$ cat config.mk
export PLATFORM = ihp-sg13g2
export DESIGN_NAME = ff_readback
export DESIGN_NICKNAME = d
export VERILOG_FILES = /design/src/rtl/ff_readback.sv
export SDC_FILE = /design/constraint.sdc
export NUM_CORES = 1
export LEC_CHECK = 0
export BUFFER_PORTS_ARGS = -buffer_cell sg13g2_buf_2
export CAP_MARGIN = 40
export CORE_ASPECT_RATIO = 0.7
export CORE_MARGIN = 22
export CORE_UTILIZATION = 50
export CTS_CLUSTER_DIAMETER = 80
export DETAILED_ROUTE_END_ITERATION = 10
export PLACE_DENSITY = 0.8
export SKIP_LAST_GASP = 1
export SYNTH_ARGS = -nofsm -noshare
export SYNTH_HDL_FRONTEND = slang
export SYNTH_SLANG_ARGS = --single-unit
$ cat constraint.sdc
create_clock -name clk -period 1.2 [get_ports clk]
set_input_delay 0.18 -clock clk [delete_from_list [all_inputs] [get_ports clk]]
set_output_delay 0.18 -clock clk [all_outputs]
set_load 0.02 [all_outputs]
$ cat src/rtl/ff_readback.sv
// ff_readback: snapshots four wide register fields on request and streams them out as
// BEAT-wide beats over a valid/ready channel, field 1 first, LSB first.
// Build option: define FF_READBACK_CHECKSUM_EN to append one XOR-checksum beat per frame.
//
// Ports:
//   clk, rst            clock, synchronous active-high reset
//   snap_req            one-cycle pulse: capture {d4,d3,d2,d1} and start a frame (IDLE only)
//   d1..d4              field values to capture (d1 least significant)
//   busy                high while a frame is being streamed
//   out_valid/out_ready beat handshake; out_data/out_last held stable while stalled
//   out_data, out_last  beat payload and end-of-frame marker
//   drop_cnt            saturating count of snap_req pulses ignored while busy
module ff_readback #(
   parameter int W1   = 64,
   parameter int W2   = 32,
   parameter int W3   = 8,
   parameter int W4   = 80,
   parameter int BEAT = 8
) (
   input  logic            clk,
   input  logic            rst,
   input  logic            snap_req,
   input  logic [W1-1:0]   d1,
   input  logic [W2-1:0]   d2,
   input  logic [W3-1:0]   d3,
   input  logic [W4-1:0]   d4,
   output logic            busy,
   output logic            out_valid,
   input  logic            out_ready,
   output logic [BEAT-1:0] out_data,
   output logic            out_last,
   output logic [7:0]      drop_cnt
);

   localparam int TOTAL = W1 + W2 + W3 + W4;
   localparam int NB    = TOTAL / BEAT;
`ifdef FF_READBACK_CHECKSUM_EN
   localparam int NBT   = NB + 1;
`else
   localparam int NBT   = NB;
`endif
   // Sized for NB+1 so the checksum beat index still fits when enabled.
   localparam int IW    = $clog2(NB + 1);
   localparam logic [IW-1:0] LAST_IDX = IW'(NBT - 1);

   generate
      if (TOTAL % BEAT != 0) begin : g_bad_beat
         $error("ff_readback: W1+W2+W3+W4 must be a multiple of BEAT");
      end
   endgenerate

   typedef enum logic {IDLE, SEND} state_t;

   state_t           state, state_nxt;
   logic [TOTAL-1:0] snap;
   logic [IW-1:0]    idx;
   logic [BEAT-1:0]  beat_sel;
   logic             at_last;

   assign at_last = (idx == LAST_IDX);

   // Beat mux written as a compare loop to keep the slice index constant.
   always_comb begin
      beat_sel = '0;
      for (int k = 0; k < NB; k++) begin
         if (idx == IW'(k)) beat_sel = snap[k*BEAT +: BEAT];
      end
`ifdef FF_READBACK_CHECKSUM_EN
      if (idx == IW'(NB)) begin
         for (int k = 0; k < NB; k++) begin
            beat_sel = beat_sel ^ snap[k*BEAT +: BEAT];
         end
      end
`endif
   end

   always_ff @(posedge clk) begin
      if (rst) state <= IDLE;
      else     state <= state_nxt;
   end

   always_comb begin
      state_nxt = state;
      busy      = 1'b0;
      out_valid = 1'b0;
      out_last  = 1'b0;
      out_data  = '0;
      case (state)
         IDLE: begin
            if (snap_req) state_nxt = SEND;
         end
         SEND: begin
            busy      = 1'b1;
            out_valid = 1'b1;
            out_last  = at_last;
            out_data  = beat_sel;
            if (out_ready && at_last) state_nxt = IDLE;
         end
         default: state_nxt = IDLE;
      endcase
   end

   // Snapshot contents are only meaningful in SEND, so they are left out of reset.
   always_ff @(posedge clk) begin
      if (rst) begin
         idx <= '0;
      end else if (state == IDLE && snap_req) begin
         snap <= {d4, d3, d2, d1};
         idx  <= '0;
      end else if (state == SEND && out_ready) begin
         idx <= at_last ? '0 : idx + 1'b1;
      end
   end

   // Any request seen in SEND is dropped, including the final-handshake cycle.
   always_ff @(posedge clk) begin
      if (rst) begin
         drop_cnt <= 8'd0;
      end else if (state == SEND && snap_req && drop_cnt != 8'hFF) begin
         drop_cnt <= drop_cnt + 8'd1;
      end
   end

endmodule

* Word-level counts from Yosys, hierarchy flattened
Index checks and enable logic that the tools add are counted.
** Word-level totals
- Input port bits :: 188
- Flip-flop bits (word level) :: 198
** Operators by class
- Mux-type cells :: 30
- Eq/ne operators :: 23
- $add $sub $neg :: 2
- Reduce and logical (&&, ||, !) cells :: 8
- Bitwise logic cells :: 2
** Operator list (number)
- $mux 8 :: 24
- $eq 5x4->1 const B :: 8
- $eq 5x5->1 const B :: 7
- $eq 5x3->1 const B :: 4
- $eq 5x2->1 const B :: 2
- $add 8x1->8 const B :: 1
- $ne 8x8->1 const B :: 1
- $add 5x1->5 const B :: 1
- $eq 5x1->1 const B :: 1
- $logic_and 1x1->1 :: 5
- $logic_not 5->1 :: 1
- $mux 5 :: 1
- $mux 1 :: 4
- $not 1->1 :: 2
- $pmux 1 s2 :: 1
- $reduce_and 2->1 :: 1
- $reduce_or 2->1 :: 1

* Logic depth before layout (Yosys ltp)
Gate-level depths: netlist of the first run.
- Depth in word-level cells :: 25
- Gate-level depth with buffers :: 9

* Worst setup path after synthesis of the first run
Ideal clock, no wire load.
- Path kind :: register to output
- From :: register idx[2]
- To :: output out_data[6]
- Buffers on the path :: 3
- Arrival time :: 1055 ps
- Required time :: 1020 ps
- Setup slack :: -35 ps
- Stages on the path, launching flop included :: 9
- Path through :: dfrbpq_1 > buf_16 > and2_2 > buf_8 > and3_2 > buf_8 > a221oi_1 > and4_1 > a21oi_1
** On the way
- Cells in the longest elaborated chain, start to end :: 25
- Elaborated cells between the ends (all ways) :: 47
** Ends and longest elaborated chain
- start, declared :: RTL line 56 : logic [IW-1:0] idx;
- start signal, assigned :: RTL line 111 : idx <= at_last ? '0 : idx + 1'b1;
- $logic_not 5->1 :: RTL line 66 : if (idx == IW'(k)) beat_sel = snap[k*BEAT +: BEAT];
- $mux 8 (22 in a row) :: RTL line 66
- $mux 8 (*) :: RTL line 66
- $mux 8 (*) :: RTL line 88 : case (state)
- end, declared :: RTL line 30 : output logic [BEAT-1:0] out_data,
Mark *: on every way between the ends. The rest lies on a longest branch, timed or not.

* Worst setup path after layout of the first run
- From :: register idx[3]
- To :: output out_data[4]
Same word-level chain as after synthesis.

==> metrics.txt, run 1 <==
CTS Buf Count 49; Rel. slew slack 88.34%; worst setup path start idx[3]; Worst setup SP type flop; Setup CP Type reg -> out; Root Buffer buf_8; CP delay by family, top buffers and inverters; die area 0.05394 sq mm; number of clock sinks 198; WP buf/inv 3; DRT Metal2 WL 25390 um; Min Hold Slack 0.01886 ns; maximum clock rate 0.5410 GHz; layout cell share with drive strength beyond 1 26.17%; per-cell routed wire length 32.44 um; H-Tree Depth 5; clock buffer depth 3; synthesized instance count 775; maxcap violations 0; Ys Warns 1; total power draw 19.07 mW; floorplan row count 41; commonest non-fill, non-tap cells in the layout buf_2 (239), mux2_1 (217), tiehi (198), dfrbpq_1 (193), dlygate4sd3_1 (171); worst hold path stage count 2; worst clock skew 0.01002 ns; crit path max fanout 6; Starting Density 50.70%; vias in the first global route 8944; # port buffers 206; crit path capture out_data[4]; max-fanout violation count 1; Seq/Total Area, Yosys 55.08%; tap cells 0; Die H 201.0 um; DRC Markers 0; DP Area 0.02158 sq mm; most used flip-flop cell after synthesis dfrbpq_1; failing checks fanout limit, setup timing; Final setup viols 9; Hold Path Class in -> reg; DRT antenna net count 0; pin count of the biggest net entering global routing 17; Leak 792.7 nW; Core ar. 0.03474 sq mm; crit end category output port; RSZ-0062 raised after global routing yes; initial antenna violation count 0; gpl congestion 0.5702; Worst R2R Path Depth 9; fin crit share 154.0%; WL final 49330 um; Antenna Cells 0; WP depth 9; # IOs 207; WL Metal4 2384 um; most common cell after layout, fill and taps aside buf_2; status finished, violations left; Clock transition at path regs 0.03 ns; post-layout minimum cycle time 1.848 ns; Area growth syn-to-layout 50.37%; Metal3 wire length 21360 um; via count 8606; R2R Path End idx[4]; Final Worst Setup Slack -0.6484 ns; DRT Pass-1 Iters 4; critical-path cell list buf_8 > buf_1 > mux2_2 > nor2_2 > nor4_2 > a221oi_1 > and4_1 > a21oi_1 > buf_2; vias per inst 5.658; Die X 268.3 um; Worst path slowest cell dfrbpq_2; nets@finish 1705; Final Hold Fails 0; pre-CTS setup slack -0.2837 ns; TritonCTS clock tree done; gr ovfl total 0; Post-Route Utilization 76.23%; setup slack, reg-to-reg 0.03 ns; Syn Std Cell Area 0.01761 sq mm; average size of a mapped cell 22.73 sq um; Worst EP arrival 1.67 ns; max-slew violations 0; Final Cell Area 0.02648 sq mm; DRT iter0 DRCs 548; Clk Latency, worst-skew pair 0.38 ns; pwr dens 720.0 mW/mm^2; global-route wire length before repair 70020 um; Tightest Pin Transition 0.2923 ns; Reg-to-Reg Start idx[0]; Netlist cell types 38; peak supply drop 23130 uV; Crit path largest cell delay 0.22 ns; gr usage total 11.80%; Yosys reg bits 198; HPWL after DPL 35260 um; CP required 1.02 ns
-- per-stage QoR --
step           instances  TNS (ns)
5_1_grt             1521    -5.833
3_3_place_gp        1274    -2.070
4_1_cts             1501    -4.559
3_5_place_dp        1274    -2.280
6_report            1521    -5.072
2_1_floorplan        972         0
-- per-layer routing --
| metal | up-vias | global-route usage, % | part of all wire [%] |
|---|---|---|---|
| Metal5 | - | 0 | 0.39 |
| Metal4 | 17 | 0.6956 | 4.8 |
| Metal3 | 372 | 18.77 | 43 |
| Metal2 | 3956 | 29.07 | 51 |
| Metal1 | 4261 | - | - |
-- where the power goes --
group,switching [mW],internal (mW)
logic,0.785,1.41
registers,0.546,10.3
clock network,2.04,3.97
-- kinds of logic after synthesis --
family	share of synthesized area (%)
multiplexers	22.67
flip-flops	55.08
AND/OR/NAND/NOR	9.633
AO/OA/AOI/OAI	5.946
buffers and inverters	6.058
XOR/XNOR	0.5770
other	0.04121
-- worst register-to-register path, stage delays in order, from the launching register on --
cell and delay (ns):
dfrbpq_2 0.21, buf_8 0.09, buf_8 0.07, buf_8 0.07, and2_1 0.10, buf_2 0.09, and2_1 0.09, nand3_1 0.10
xor2_1 0.13, nor3_2 0.08
-- sequential cells by signal, summed over array words and instances, names as in the netlist --
register,cells
snap,184
drop_cnt,8
state,1
idx,5
-- how the worst min path moves through the flow --
stage | from | slack, ns | end
2_1_floorplan | snap_req | 0.29 | state
3_3_place_gp | drop_cnt[7] | 0.31 | drop_cnt[7]
3_5_place_dp | snap[88] | 0.31 | snap[88]
4_1_cts | d2[1] | 0.002 | snap[65]
5_1_grt | d4[78] | 0.006 | snap[182]
6_report | d2[16] | 0.02 | snap[80]
-- Yosys cell counts, types with 5 or more instances --
master      n  area [sq um]
inv_1       6         32.66
o21ai_1    20         181.4
nor4_1      6         65.32
nor2_1     28         203.2
mux2_1    220          3992
nor3_1     15         136.1
buf_4       9         130.6
and4_1      5         72.58
a221oi_1    6         87.09
buf_2      12         108.9
xnor2_1     6         87.09
buf_1       5         36.29
or2_1       5         45.36
nor2b_1    13         117.9
buf_8      29         684.0
dfrbpq_1  198          9700
a21oi_1    30         272.2
nand4_1     5         54.43
a22oi_1    43         466.5
nor2_2      5         54.43
nand3b_1    6         76.20
nand3_1    26         235.9
and2_1     21         190.5
nand2b_1    8         72.58
nand2_1    24         174.2
-- repair_timing --
item / 4_1_cts / 5_1_grt
setup buffers: 6 / 17
gates resized for setup: 50 / 36
pin swaps: 31 / 30
hold endpoints to repair: 166 / 5
hold buffers: 166 / 5
setup endpoints to repair: 11 / 49
-- layout make-up --
| type | instances | area (sq um) |
|---|---|---|
| Clock buffer | 49 | 1504 |
| Clock inverter | 6 | 32.66 |
| Fill cell | 1279 | 8257 |
| Inverter | 10 | 72.58 |
| Multi-Input combinational cell | 510 | 7007 |
| Sequential cell | 198 | 9709 |
| Tie cell | 198 | 1437 |
| Timing Repair Buffer | 550 | 6721 |
No activity file was read; power rests on OpenSTA's default activity.
==> inputs of run 2 (changes only) <==
- SETUP_SLACK_MARGIN: default -> 0.02
==> run 2 against run 1 <==
The run still ends with fanout limit, setup timing unresolved; register-to-register slack worse by 0.02 ns; clock power hardly changed; global-route usage is 0.38 points higher; count of clock-buffer cells in the layout stayed put; clock skew is 0.0015 ns lower; hold slack hardly changed.
==> metrics.txt, run 2 (synthesis gave the netlist of run 1 again) <==
status finished, violations left; failing checks fanout limit, setup timing; DP Cell Count 1285; fin crit share 155.6%; Worst Hold Endpoint snap[182]; Worst path slowest cell dfrbpq_1; Net Sw Power 3.424 mW; most common cell after layout, fill and taps aside buf_2; # port buffers 206; CP delay by family, top simple AND/OR/NAND/NOR gates; Crit path largest cell delay 0.23 ns; Antenna Cells 0; Clk Latency, worst-skew pair 0.38 ns; HPWL after DPL 36400 um; Clk network pwr share 31.5%; Biggest register snap; Starting Density 50.70%; Worst setup SP type flop; max-fanout violation count 1; Sum Neg Setup Slack -5.428 ns; H-Tree Depth 5; max reg flops 184; via count 8746; DRT Pass-1 Iters 5; vias in the first global route 9092; worst clock skew 0.008474 ns; R2R Path End idx[4]; Worst R2R Path Depth 8; gr usage total 12.17%; Final Cell Area 0.02664 sq mm; maxcap violations 0; die area 0.05394 sq mm; tap cells 0; initial antenna violation count 0; Final setup viols 9; TritonCTS clock tree done; per-cell routed wire length 33.22 um; RSZ-0062 raised after global routing yes; Rel. slew slack 87.36%; clock buffer depth 3; post-layout minimum cycle time 1.867 ns; DRT antenna net count 0; DRC Markers 0; layout cell share with drive strength beyond 1 25.08%; number of clock sinks 198; Reg power frac 57.0%; CP required 1.02 ns; non-filler instance count after layout 1539; Setup CP Type reg -> out; Hold Path Class in -> reg; gpl congestion 0.5662; DRT iter0 DRCs 535; crit path max fanout 5; nets@finish 1723; Final Worst Setup Slack -0.6671 ns; Leak 789.2 nW; sw frac 17.91%; Root Buffer buf_8; Worst EP arrival 1.69 ns; pwr dens 717.8 mW/mm^2; Die H 201.0 um; maximum clock rate 0.5356 GHz; floorplan row count 41; CTS Buf Count 49; Largest regs snap (184), drop_cnt (8), idx (5); WL final 51120 um; Reg-to-Reg Start idx[1]; Core ar. 0.03474 sq mm; Internal Pwr Total 15.70 mW; crit end category output port; Area growth syn-to-layout 51.28%; WP buf/inv 3; Tightest Pin Transition 0.3169 ns; commonest non-fill, non-tap cells in the layout buf_2 (239), mux2_1 (220), tiehi (198), dfrbpq_1 (194), dlygate4sd3_1 (181); worst hold path stage count 2; total power draw 19.13 mW; Final Hold Fails 0; pin count of the biggest net entering global routing 17; # IOs 207; gr ovfl total 0; peak supply drop 10120 uV; setup slack, reg-to-reg 0.01 ns; Clock transition at path regs 0.03 ns; critical-path cell list buf_2 > or2_2 > nor2_2 > buf_1 > nand2_1 > o21ai_1 > a221oi_1 > a21oi_2 > buf_8; DP Area 0.02152 sq mm; Hold Path Origin d4[78]; Gate power share 11.5%; vias per inst 5.683; Die X 268.3 um; max-slew violations 0; global-route wire length before repair 72020 um
==> run 2: changes by cell type in the layout (fill, tap and decap cells not counted), sizes merged <==
cell	previous run	this run
dlygate4sd3	171	181
buf	428	436
==> run 2: metrics by stage <==
| stage | util, % | hold WS (ns) | setup slack, ns |
|---|---|---|---|
| 2_1_floorplan | - | 0.2908 | 0.02143 |
| 4_1_cts | 75.31 | 0.0001028 | -0.5667 |
| 3_5_place_dp | 61.95 | 0.3047 | -0.3082 |
| 6_report | 76.70 | 0.01837 | -0.6671 |
| 5_1_grt | 76.70 | 0.001845 | -0.7646 |
| 3_3_place_gp | 61.93 | 0.2995 | -0.2913 |
==> run 2: final cells by class <==
| type | count | area (sq um) |
|---|---|---|
| Multi-Input combinational cell | 510 | 7005 |
| Clock inverter | 6 | 32.66 |
| Clock buffer | 49 | 1504 |
| Timing Repair Buffer | 568 | 6897 |
| Sequential cell | 198 | 9707 |
| Inverter | 10 | 61.69 |
| Fill cell | 1253 | 8096 |
| Tie cell | 198 | 1437 |
==> run 2: worst max path at each step <==
stage | from | end | slack [ns] | cells after the start
5_1_grt | idx[1] | out_data[6] | -0.76 | 10
4_1_cts | idx[2] | out_data[3] | -0.57 | 9
2_1_floorplan | idx[2] | out_data[6] | 0.02 | 8
6_report | idx[4] | out_data[5] | -0.67 | 9
3_5_place_dp | idx[1] | out_data[3] | -0.31 | 8
3_3_place_gp | idx[2] | out_data[4] | -0.29 | 8
==> run 2: power groups by stage <==
stage	Sequential (mW)	Combinational (mW)	Clock [mW]
after floorplan	10.6	1.19	0
after CTS	10.9	2.06	6.01
after global routing	11.0	2.34	6.33
after detailed placement	11.0	1.65	0
final	10.9	2.20	6.03
after global placement	10.9	1.60	0
==> run 2: timing repair <==
item | in CTS | in global routing
pin swaps | 25 | 22
hold endpoints to repair | 167 | 14
hold buffers | 167 | 14
resized for setup | 49 | 26
setup endpoints to repair | 19 | 62
setup buffers | 8 | 10
==> run 2: per-layer routing <==
layer	global-route usage (%)	vias to the layer above	wire (um)
Metal5	0.06339	-	283
Metal2	30.02	3997	25680
Metal4	0.6542	33	3093
Metal3	19.35	434	22060
Metal1	-	4282	-
